[config.mk]
export PLATFORM = ihp-sg13g2
export DESIGN_NAME = xif_alu_coproc
export DESIGN_NICKNAME = d
export VERILOG_FILES = /design/src/rtl/xif_alu_coproc.sv
export SDC_FILE = /design/constraint.sdc
export NUM_CORES = 1
export LEC_CHECK = 0
export BUFFER_PORTS_ARGS = -buffer_cell sg13g2_buf_2
export CAP_MARGIN = 20
export CORE_ASPECT_RATIO = 0.6
export CORE_MARGIN = 17
export CORE_UTILIZATION = 58
export CTS_CLUSTER_SIZE = 5
export DETAILED_ROUTE_END_ITERATION = 10
export GPL_ROUTABILITY_DRIVEN = 0
export PLACE_DENSITY_LB_ADDON = 0.08
export SETUP_SLACK_MARGIN = 0.5
export SKIP_CTS_REPAIR_TIMING = 1
export SYNTH_ARGS = -nofsm -noshare
export SYNTH_HDL_FRONTEND = slang
export SYNTH_SLANG_ARGS = --single-unit
[constraint.sdc]
create_clock -name clk_i -period 3.65 [get_ports clk_i]
set_clock_uncertainty 0.1 [all_clocks]
set_input_delay 0.365 -clock clk_i [delete_from_list [all_inputs] [get_ports clk_i]]
set_output_delay 0.365 -clock clk_i [all_outputs]
set_load 0.05 [all_outputs]
[src/rtl/xif_alu_coproc.sv]
// xif_alu_coproc: CV-X-IF coprocessor with an in-order instruction queue,
// commit/kill tracking per entry and a small fixed-latency integer ALU.
// The X-IF bundles are flattened into plain ports. Only the issue, commit
// and result paths carry live logic. The other interfaces are tied off.
module xif_alu_coproc #(
  parameter logic [6:0] OPCODE  = 7'h0B,
  parameter int         DEPTH   = 4,
  parameter int         LATENCY = 2,
  parameter int         ID_W    = 4
) (
  input  logic            clk_i,
  input  logic            rst_ni,
  // compressed interface (unused)
  input  logic            compressed_valid,
  input  logic [15:0]     compressed_instr,
  input  logic [ID_W-1:0] compressed_id,
  output logic            compressed_ready,
  output logic [31:0]     compressed_resp_instr,
  output logic            compressed_resp_accept,
  // issue interface
  input  logic            issue_valid,
  output logic            issue_ready,
  input  logic [31:0]     issue_instr,
  input  logic [ID_W-1:0] issue_id,
  input  logic [31:0]     issue_rs0,
  input  logic [31:0]     issue_rs1,
  input  logic [1:0]      issue_rs_valid,
  output logic            issue_accept,
  output logic            issue_writeback,
  output logic            issue_dualwrite,
  output logic            issue_dualread,
  output logic            issue_loadstore,
  output logic            issue_ecswrite,
  output logic            issue_exc,
  // commit interface
  input  logic            commit_valid,
  input  logic [ID_W-1:0] commit_id,
  input  logic            commit_kill,
  // memory request interface (unused)
  output logic            mem_valid,
  input  logic            mem_ready,
  output logic [ID_W-1:0] mem_req_id,
  output logic [31:0]     mem_req_addr,
  output logic            mem_req_we,
  output logic [1:0]      mem_req_size,
  output logic [3:0]      mem_req_be,
  output logic [31:0]     mem_req_wdata,
  // memory result interface (ignored)
  input  logic            mem_result_valid,
  input  logic [ID_W-1:0] mem_result_id,
  input  logic [31:0]     mem_result_rdata,
  input  logic            mem_result_err,
  input  logic            mem_result_dbg,
  // result interface
  output logic            result_valid,
  input  logic            result_ready,
  output logic [ID_W-1:0] result_id,
  output logic [31:0]     result_data,
  output logic [4:0]      result_rd,
  output logic            result_we,
  output logic [5:0]      result_ecsdata,
  output logic [2:0]      result_ecswe,
  output logic            result_exc,
  output logic [5:0]      result_exccode,
  output logic            result_err,
  output logic            result_dbg
);

  localparam int IDX_W = $clog2(DEPTH);
  localparam int PTR_W = IDX_W + 1;
  localparam int CNT_W = (LATENCY > 1) ? $clog2(LATENCY) : 1;

  typedef enum logic [1:0] {IDLE, EXEC, DROP, RESP} state_t;

  // queue storage, one register set per slot so commit can update all slots
  logic            ent_valid     [DEPTH];
  logic [ID_W-1:0] ent_id        [DEPTH];
  logic [4:0]      ent_rd        [DEPTH];
  logic [2:0]      ent_funct3    [DEPTH];
  logic [31:0]     ent_rs1       [DEPTH];
  logic [31:0]     ent_rs2       [DEPTH];
  logic            ent_committed [DEPTH];
  logic            ent_killed    [DEPTH];

  logic [PTR_W-1:0] wr_ptr_reg, rd_ptr_reg;
  logic [IDX_W-1:0] wr_idx, head_idx;
  logic             full, match, push, pop, new_commit_hit;

  state_t           state_reg, state_next;
  logic [CNT_W-1:0] cnt_reg, cnt_next;
  logic             latch;
  logic [31:0]      alu_out;

  // tie-offs for the interfaces this block does not use
  assign compressed_ready       = 1'b0;
  assign compressed_resp_instr  = 32'h0;
  assign compressed_resp_accept = 1'b0;
  assign mem_valid     = 1'b0;
  assign mem_req_id    = '0;
  assign mem_req_addr  = 32'h0;
  assign mem_req_we    = 1'b0;
  assign mem_req_size  = 2'b00;
  assign mem_req_be    = 4'h0;
  assign mem_req_wdata = 32'h0;

  logic unused_inputs;
  assign unused_inputs = ^{compressed_valid, compressed_instr, compressed_id,
                           issue_instr[24:15], mem_ready, mem_result_valid,
                           mem_result_id, mem_result_rdata, mem_result_err,
                           mem_result_dbg};

  assign wr_idx   = wr_ptr_reg[IDX_W-1:0];
  assign head_idx = rd_ptr_reg[IDX_W-1:0];
  assign full     = (wr_idx == head_idx) && (wr_ptr_reg[IDX_W] != rd_ptr_reg[IDX_W]);

  // issue decode and combinational handshake response
  assign match = issue_valid && (issue_instr[6:0] == OPCODE) &&
                 (issue_instr[31:25] == 7'd0) && (issue_instr[14:12] <= 3'b100);
  assign issue_ready     = !(match && (full || (issue_rs_valid != 2'b11)));
  assign issue_accept    = match && issue_ready;
  assign issue_writeback = issue_accept;
  assign issue_dualwrite = 1'b0;
  assign issue_dualread  = 1'b0;
  assign issue_loadstore = 1'b0;
  assign issue_ecswrite  = 1'b0;
  assign issue_exc       = 1'b0;

  assign push = issue_accept;
  assign pop  = (state_reg == DROP) || ((state_reg == RESP) && result_ready);
  // a commit arriving with the accept of the same id lands on the new entry
  assign new_commit_hit = commit_valid && (commit_id == issue_id);

  // queue pointers
  always_ff @(posedge clk_i or negedge rst_ni) begin
    if (!rst_ni) begin
      wr_ptr_reg <= '0;
      rd_ptr_reg <= '0;
    end else begin
      if (push) wr_ptr_reg <= wr_ptr_reg + PTR_W'(1);
      if (pop)  rd_ptr_reg <= rd_ptr_reg + PTR_W'(1);
    end
  end

  // per-slot fill, commit/kill marking and release
  for (genvar gi = 0; gi < DEPTH; gi++) begin : g_slot
    always_ff @(posedge clk_i or negedge rst_ni) begin
      if (!rst_ni) begin
        ent_valid[gi]     <= 1'b0;
        ent_id[gi]        <= '0;
        ent_rd[gi]        <= '0;
        ent_funct3[gi]    <= '0;
        ent_rs1[gi]       <= '0;
        ent_rs2[gi]       <= '0;
        ent_committed[gi] <= 1'b0;
        ent_killed[gi]    <= 1'b0;
      end else if (push && (wr_idx == IDX_W'(gi))) begin
        ent_valid[gi]     <= 1'b1;
        ent_id[gi]        <= issue_id;
        ent_rd[gi]        <= issue_instr[11:7];
        ent_funct3[gi]    <= issue_instr[14:12];
        ent_rs1[gi]       <= issue_rs0;
        ent_rs2[gi]       <= issue_rs1;
        ent_committed[gi] <= new_commit_hit;
        ent_killed[gi]    <= new_commit_hit && commit_kill;
      end else begin
        if (ent_valid[gi] && commit_valid && (ent_id[gi] == commit_id)) begin
          ent_committed[gi] <= 1'b1;
          if (commit_kill) ent_killed[gi] <= 1'b1;
        end
        if (pop && (head_idx == IDX_W'(gi))) ent_valid[gi] <= 1'b0;
      end
    end
  end

  // ALU on the head entry operands
  always_comb begin
    alu_out = 32'h0;
    case (ent_funct3[head_idx])
      3'b000:  alu_out = ent_rs1[head_idx] + ent_rs2[head_idx];
      3'b001:  alu_out = ent_rs1[head_idx] - ent_rs2[head_idx];
      3'b010:  alu_out = ent_rs1[head_idx] ^ ent_rs2[head_idx];
      3'b011:  alu_out = ($signed(ent_rs1[head_idx]) < $signed(ent_rs2[head_idx]))
                         ? ent_rs1[head_idx] : ent_rs2[head_idx];
      3'b100:  alu_out = (ent_rs1[head_idx] > ent_rs2[head_idx])
                         ? ent_rs1[head_idx] : ent_rs2[head_idx];
      default: alu_out = 32'h0;
    endcase
  end

  // head FSM state and latency counter registers
  always_ff @(posedge clk_i or negedge rst_ni) begin
    if (!rst_ni) begin
      state_reg <= IDLE;
      cnt_reg   <= '0;
    end else begin
      state_reg <= state_next;
      cnt_reg   <= cnt_next;
    end
  end

  // head FSM next state: wait for commit, then execute, drop or respond
  always_comb begin
    state_next = state_reg;
    cnt_next   = cnt_reg;
    latch      = 1'b0;
    case (state_reg)
      IDLE: begin
        if (ent_valid[head_idx] && ent_committed[head_idx]) begin
          if (ent_killed[head_idx]) begin
            state_next = DROP;
          end else begin
            state_next = EXEC;
            cnt_next   = CNT_W'(LATENCY - 1);
          end
        end
      end
      EXEC: begin
        if (cnt_reg == '0) begin
          latch      = 1'b1;
          state_next = RESP;
        end else begin
          cnt_next = cnt_reg - CNT_W'(1);
        end
      end
      DROP: state_next = IDLE;
      RESP: if (result_ready) state_next = IDLE;
      default: state_next = IDLE;
    endcase
  end

  // result holding registers, loaded once per executed entry
  always_ff @(posedge clk_i or negedge rst_ni) begin
    if (!rst_ni) begin
      result_id   <= '0;
      result_data <= 32'h0;
      result_rd   <= 5'd0;
      result_we   <= 1'b0;
    end else if (latch) begin
      result_id   <= ent_id[head_idx];
      result_data <= alu_out;
      result_rd   <= ent_rd[head_idx];
      result_we   <= 1'b1;
    end
  end

  assign result_valid   = (state_reg == RESP);
  assign result_ecsdata = 6'd0;
  assign result_ecswe   = 3'd0;
  assign result_exc     = 1'b0;
  assign result_exccode = 6'd0;
  assign result_err     = 1'b0;
  assign result_dbg     = 1'b0;

endmodule
# Word-level counts from Yosys, hierarchy flattened
# Cells that the tools add are included.
# totals
wordCells	193
output_inout_bits	179
input_bits	173
reg_bits	367
# op_classes
bitwise_logic	2
n_reduce_logical	53
n_eq_ne	26
muxes	63
n_lt_le_gt_ge	4
addsub	5
# op_table
cell	n
two-way mux 32 bit	6
case mux 32 bit (5 select lines)	1
binary-select mux 32 bit (select 2 bit)	2
two-way mux 1 bit	36
adder 32 bit	1
> comparator 32 bit	1
< comparator 32 bit	1
subtractor 32 bit	1
bitwise XOR 32 bit	1
logical AND 1 bit	26
nonzero test 2 bit	13
equality test 4 bit	5
equality test 2 bit, second input constant	6
binary-select mux 5 bit (select 2 bit)	1
two-way mux 5 bit	2
binary-select mux 4 bit (select 2 bit)	1
two-way mux 2 bit	4
two-way mux 4 bit	2
!= test 2 bit, second input constant	4
case mux 2 bit (4 select lines)	1
AND reduction 2 bit	4
equality test 7 x 4 -> 1 bit, second input constant	1
zero test 7 bit	1
adder 3 x 1 -> 3 bit, second input constant	2
20 further kinds	30

# Logic depth before layout (Yosys ltp)
# Gate-level depths: netlist of run 1.
# logic_depth
word_depth	10
ltp_mapped	25
depth_no_buf	14

# Least setup slack after synthesis of run 1
# OpenSTA, ideal clock, no wires.
# synth_path
kind	register -> register
startpoint	reg rd_ptr_reg[1]
endpoint	reg result_data[8]
n_path_buf	11
synth_period_minus_slack_ns	2.796
stages_incl_launch_ff	23
arrival_ns	2.570
required_time_ns	3.424
setup_ns	0.126
setup_slack_ns	0.854
path_cell_list	dfrbpq_1 -> buf_16 -> buf_16 -> buf_16 -> buf_8 -> buf_4 -> mux4_1 -> buf_2 -> nor2b_1 -> or2_1 -> buf_1 -> nor3_1 -> nand2_1 -> o21ai_1 -> buf_2 -> o21ai_1 -> nand2_1 -> buf_2 -> buf_4 -> buf_4 -> mux2_1 -> a221oi_1 -> a21oi_1
# synth_between
elab_chain_cells	7
elab_cells_between_ends	23
classes_between	add/sub: 2; order compare: 2; eq/ne: 4; mux: 12; bitwise: 2; reduce/logical: 1
# synth_lines
element	line_no	rtl
start: declaration	85	logic [PTR_W-1:0] wr_ptr_reg, rd_ptr_reg;
start signal: assignment	140	if (pop) rd_ptr_reg <= rd_ptr_reg + PTR_W'(1);
inverter 2 -> 3 bit (not written as such) *	--	
binary-select mux 32 bit (select 2 bit)	--	
two-way mux 32 bit (not written as such) (2 in series)	--	
> comparator 32 bit / < comparator 32 bit (equally long branches)	184, 182	
two-way mux 32 bit (on tied branches)	185, 183	
case mux 32 bit (5 select lines) *	178	case (ent_funct3[head_idx])
end signal: assignment	240	result_data <= alu_out;
end: declaration	58	output logic [31:0] result_data,
# Mark *: on every way between the ends. The rest lies on a longest branch, timed or not. The select of a mux whose other input is x is not followed.
# A chain may end at the register's enable or synchronous reset.

# Worst setup path in the final report of run 1
# layout_path
startpoint	reg rd_ptr_reg[1]
endpoint	reg result_data[31]
# Same word-level chain as after synthesis.

==> impl_metrics.json, run 1 <==
{
  "reg2reg_from": "rd_ptr_reg[1]$_DFFE_PN0P_",
  "vias": 16200,
  "synth_top_area_share_pct": 45.7,
  "root_buffer": "buf_16",
  "dr.pass1.iters": 4,
  "area_growth_pct": 17.1,
  "arrival_ps": 3140,
  "drv_fanout": 1,
  "avgViaCountPerCell": 6.58,
  "pin_count": 352,
  "ys_top_cells_by_count": "367 x dfrbpq_1, 356 x mux2_1, 282 x buf_1",
  "r2r_setup_slack_ps": 610,
  "start_util_pct": 59.6,
  "synth_comb_area_leader": "multiplexers",
  "setup_violations": 0,
  "synth_area_leaders": "dfrbpq_1 46%, mux2_1 16%, mux4_1 7.5%",
  "routed_wl_mm": 84.2,
  "synth-simple-area-share_pct": 10.0,
  "cp-start-kind": "flop",
  "ant_nets": 0,
  "power_density_nw_per_um2": 295,
  "syn_area_um2": 39300,
  "cts_buffers": 91,
  "startpoint": "rd_ptr_reg[1]$_DFFE_PN0P_",
  "grt_max_degree": 17,
  "maxSlewViolCount": 0,
  "finalSetupTns_ps": 0,
  "synth_warnings": 1,
  "p_leak_nw": 1610,
  "tapCellCount": 0,
  "power_w": 0.0136,
  "grt_antenna_before_repair": 0,
  "end_kind": "flop",
  "grt_overflow": 0,
  "h-tree-depth": 4,
  "core_area_um2": 65900,
  "fillers": 2801,
  "synth_compound_area_share_pct": 8.18,
  "fmax_mhz": 329,
  "wire_per_inst_um": 34.2,
  "drive_gt1_share_pct": 13.4,
  "grt_pass1_wl_mm": 125,
  "clk_pin_slew_ps": 20,
  "ys_types": 34,
  "reg_top3": "ent_rs1 (128), ent_rs2 (128), result_data (32)",
  "worstMarginPinSlew_ps": 671,
  "synth_largest_area_cell": "dfrbpq_1",
  "grt_util_metal2_pct": 27.1,
  "cap_violations": 0,
  "critPathKind": "reg -> reg",
  "synth_seq_area_share_pct": 45.7,
  "clock-sinks": 367,
  "grt_pass1_vias": 17000,
  "clk_path_buf_depth": 3,
  "drt_iter0_drc": 783,
  "crit_required_ps": 3740,
  "hold_ws_ps": 152,
  "synth.area.mux_share_pct": 23.9,
  "cts_tree": "built",
  "vdd_drop_max_mv": 6.67,
  "clk_latency_ps": 330,
  "failed_checks": "fanout limit",
  "syn_area_per_cell_um2": 18.8,
  "die_h_um": 236,
  "die_w_um": 370,
  "synthXorXnorAreaFrac_pct": 3.25,
  "grt_busiest_layer": "Metal2",
  "drc": 0,
  "outcome": "finished, violations left",
  "grt.total_usage_pct": 12.2,
  "metal3_usage_pct": 21.9,
  "dp_hpwl_mm": 64.1,
  "rows": 52,
  "hold_viol": 0,
  "synth_top_flop_cell": "dfrbpq_1",
  "finalCritPeriodShare_pct": 83.4,
  "grt_setup_unrepaired": "true",
  "die_area_um2": 87200,
  "fin_crit_ps": 3040,
  "yosys_register_bits": 367,
  "antenna_cells": 0,
  "worstHoldStart": "issue_rs1[13]",
  "portBuffers": 147,
  "slew-limit-headroom_pct": 73.2,
  "syn_inst": 2086,
  "yosysMostFrequentCell": "dfrbpq_1",
  "layout.nets": 2632,
  "use_metal4_pct": 0.197,
  "hold_class": "in -> reg",
  "critPathMaxFanout": 6
}
## path summary, 6_finish.rpt
| kind | end | cells past startpoint |
|---|---|---|
| min in group asynchronous | ent_rd[1]$_DFFE_PN0P_ | 2 |
| max reg2reg | result_data[31]$_DFFE_PN0P_ | 18 |
| max in group asynchronous | ent_rs1[49]$_DFFE_PN0P_ | 5 |
| min reg2reg | result_we$_DFFE_PN0P_ | 1 |
| max | result_data[31]$_DFFE_PN0P_ | 18 |
| min | ent_rs2[13]$_DFFE_PN0P_ | 2 |
## per-stage QoR
step	worst slack, ps	cell area (um^2)	utilization [%]	instances
finish	606	46000	69.8	2464
global route	417	46000	69.8	2464
CTS	211	44900	68.2	2369
detailed placement	210	40500	61.4	2271
global placement	353	40500	61.4	2271
floorplan	854	40300	-	2218
## routing by layer
| metal | vias up | routed length, um | part of all wire [%] |
|---|---|---|---|
| Metal5 | - | 28 | 0.033 |
| Metal4 | 9 | 2320 | 2.8 |
| Metal3 | 373 | 40800 | 49 |
| Metal2 | 7688 | 41000 | 49 |
| Metal1 | 8153 | - | - |
## critical path, stage by stage (launching register included)
cell      delay, ps
dfrbpq_2        200
buf_8            90
buf_4           130
mux4_1          380
buf_1           170
nand3_1          70
nand2_1          80
a221oi_1        180
buf_2           160
a21oi_1          90
a21oi_2         120
o21ai_1         160
nor4_2          190
nor3_2          100
a21oi_1         170
o21ai_1         110
xor2_1          110
a221oi_1        200
o21ai_1          90
## power breakdown
group          internal, W  total (W)  switching (W)
registers          0.00569    0.00577      0.0000807
clock network      0.00386    0.00541        0.00154
logic              0.00127    0.00241        0.00115
total               0.0108     0.0136        0.00277
## cell usage in the layout (no fill, tap or decap), drive strengths merged, types with 5 or more instances in the layout
master,instances
a22oi,30
xnor2,43
nor3,32
a21oi,78
a221oi,51
and4,6
buf,592
dfrbpq,367
nor4,14
or2,18
nand3b,5
mux2,356
mux4,77
nand2,119
nor2b,40
and2,25
and3,7
o21ai,136
nand2b,47
a21o,16
nand4,12
tielo,133
nor2,97
inv,79
xor2,45
nand3,36
## kinds of logic after synthesis
family,after synthesis
AND/OR/NAND/NOR,461
flip-flops,367
multiplexers,433
XOR/XNOR,88
other,1
buffers and inverters,425
AO/OA/AOI/OAI,311
## cell type report
class	instances	area (um^2)	share of cell area (%)
Tie cell	133	965	2.10
Multi-Input combinational cell	1293	17900	38.9
Sequential cell	367	18000	39.1
Clock buffer	98	4420	9.61
Inverter	79	430	0.934
Timing Repair Buffer	494	4350	9.44
(Power assumes the default switching activity.)
==> run 2, diff against run 1 <==
--- a/config.mk
+++ b/config.mk
@@ -9,7 +9,7 @@
 export CAP_MARGIN = 20
 export CORE_ASPECT_RATIO = 0.6
 export CORE_MARGIN = 17
-export CORE_UTILIZATION = 58
+export CORE_UTILIZATION = 53
 export CTS_CLUSTER_SIZE = 5
 export DETAILED_ROUTE_END_ITERATION = 10
 export GPL_ROUTABILITY_DRIVEN = 0
==> constraint.sdc (replaced) <==
create_clock -name clk_i -period 2.59 [get_ports clk_i]
set_clock_uncertainty 0.1 [all_clocks]
set_input_delay 0.259 -clock clk_i [delete_from_list [all_inputs] [get_ports clk_i]]
set_output_delay 0.259 -clock clk_i [all_outputs]
set_load 0.05 [all_outputs]
==> run 2 against run 1 <==
Via count up 7.8%. Die area up 8.3%. Count of clock-buffer cells in the layout up 7. Design area up 7.6%. Critical path depth up 13. Register-to-register slack worse by 1100 ps. Critical endpoint is now result_data[9]$_DFFE_PN0P_. The flow finishes with violations (fanout limit, setup timing). Core utilization down 1.9 points. Critical path type unchanged. Fmax down 1.7%. Wire length up 7.3%. Power up 43%. Flip-flop and latch count unchanged. Sequential power up 41%.
==> impl_metrics.json, run 2 (synthesis results as in run 1) <==
{
  "crit_slowest_cell": "mux4_1",
  "grt.total_usage_pct": 12.0,
  "drt_iter0_drc": 837,
  "arrival_ps": 3200,
  "core_area_um2": 72900,
  "mostFrequentLayoutCells": "527 x buf_1, 365 x dfrbpq_1, 356 x mux2_1",
  "layout_commonest_cell": "buf_1",
  "power_density_nw_per_um2": 394,
  "start_util_pct": 53.9,
  "grt_setup_unrepaired": "true",
  "hold_viol": 0,
  "drv_fanout": 1,
  "clock-sinks": 367,
  "die_w_um": 386,
  "avgViaCountPerCell": 6.22,
  "tapCellCount": 0,
  "wire_per_inst_um": 32.1,
  "outcome": "finished, violations left",
  "clk_latency_ps": 320,
  "grt_max_degree": 17,
  "finalCritPeriodShare_pct": 120,
  "cp-start-kind": "flop",
  "dr_wl_metal4_mm": 2.07,
  "hold_class": "in -> reg",
  "reg_top3": "ent_rs1 (128), ent_rs2 (128), result_data (32)",
  "ant_nets": 0,
  "root_buffer": "buf_16",
  "fillers": 3332,
  "rows": 55,
  "layout.nets": 2972,
  "stdcell_area_um2": 49600,
  "setup_violations": 32,
  "h-tree-depth": 4,
  "critPathKind": "reg -> reg",
  "cts_buffers": 91,
  "critPathMaxFanout": 8,
  "die_h_um": 245,
  "fin_crit_ps": 3100,
  "dr_wl_metal3_mm": 44.3,
  "routed_wl_mm": 90.3,
  "p_leak_nw": 1850,
  "crit_path_max_incr_delay_ps": 270,
  "setup_ws_ps": -506,
  "cap_violations": 0,
  "power_w": 0.0195,
  "drt-metal2-wl_mm": 43.6,
  "die_area_um2": 94400,
  "vdd_drop_max_mv": 8.39,
  "placed_cell_area_um2": 44100,
  "portBuffers": 147,
  "clk_path_buf_depth": 3,
  "maxSlewViolCount": 0,
  "clk_pin_slew_ps": 20,
  "failed_checks": "fanout limit, setup timing",
  "pin_count": 352,
  "dp_hpwl_mm": 69.8,
  "grt_pass1_wl_mm": 135,
  "grt_pass1_vias": 18400,
  "slew-limit-headroom_pct": 83.7,
  "worst_path_most_repeated_cell": "buf_1",
  "end_kind": "flop",
  "area_growth_pct": 26.1,
  "fmax_mhz": 323,
  "grt_overflow": 0,
  "worstMarginPinSlew_ps": 408,
  "drc": 0,
  "cts_tree": "built",
  "dr.pass1.iters": 5,
  "crit_required_ps": 2690,
  "grt_antenna_before_repair": 0,
  "vias": 17500,
  "antenna_cells": 0,
  "drive_gt1_share_pct": 15.5
}
-- run 2: cell count changes in the layout (fill, tap and decap cells not counted), moves of 7 or more --
| cell | delta |
|---|---|
| buf_1 | +247 |
| buf_16 | +7 |
| buf_2 | +40 |
| buf_4 | +25 |
| buf_8 | +21 |
| dlygate4sd3_1 | +7 |
-- run 2: path summary, 6_finish.rpt --
kind | start | to | slack [ps] | depth (start not counted)
worst min register to register | result_data[9]$_DFFE_PN0P_ | result_data[9]$_DFFE_PN0P_ | 180 | 2
min in group asynchronous | rst_ni | ent_rs2[57]$_DFFE_PN0P_ | 300 | 2
max in group asynchronous | rst_ni | ent_rs2[3]$_DFFE_PN0P_ | 1400 | 4
worst max register to register | rd_ptr_reg[1]$_DFFE_PN0P_ | result_data[9]$_DFFE_PN0P_ | -510 | 31
worst max-delay path | rd_ptr_reg[1]$_DFFE_PN0P_ | result_data[9]$_DFFE_PN0P_ | -510 | 31
worst min-delay path | issue_rs1[11] | ent_rs2[43]$_DFFE_PN0P_ | 50 | 2
-- run 2: report_power, final --
| group | total (W) | internal (W) | switching [W] |
|---|---|---|---|
| Combinational | 0.00372 | 0.00199 | 0.00172 |
| Clock | 0.00765 | 0.00548 | 0.00217 |
| Sequential | 0.00814 | 0.00802 | 0.000118 |
-- run 2: per-stage QoR --
| stage | TNS (ps) | instances | utilization (%) | hold WS, ps | worst slack, ps |
|---|---|---|---|---|---|
| after detailed placement | -65710 | 2631 | 60.4 | 178 | -453 |
| after global routing | -14680 | 2811 | 67.9 | 0.248 | -663 |
| after CTS | -65210 | 2736 | 66.5 | -60.1 | -457 |
| after global placement | -58870 | 2631 | 60.4 | 175 | -363 |
| after floorplan | 0 | 2218 | - | 168 | 8.22 |
| final | -9600 | 2811 | 67.9 | 52.5 | -506 |
-- run 2: routing by layer --
layer | GRT usage, % | vias to the layer above | part of all wire [%]
Metal1 | - | 8849 | -
Metal2 | 26.1 | 8239 | 48
Metal3 | 21.9 | 376 | 49
Metal4 | 0.128 | 21 | 2.3
Metal5 | 0.162 | - | 0.43
-- run 2: worst max-delay path, delay by kind of cell, from the launching register on --
family          cells  cell delay, ps
mux                 1             270
xor+xnor            2             210
flops               1             220
compound gates      2             220
buf+inv            26            1950
-- run 2: layout make-up --
| class | instances | area, um^2 | share of cell area [%] |
|---|---|---|---|
| clock buffer | 105 | 4470 | 9.03 |
| inverter | 79 | 430 | 0.868 |
| timing repair buffer | 834 | 7740 | 15.6 |
| multi-input combinational | 1293 | 18000 | 36.3 |
| tie | 133 | 965 | 1.95 |
| sequential | 367 | 18000 | 36.3 |
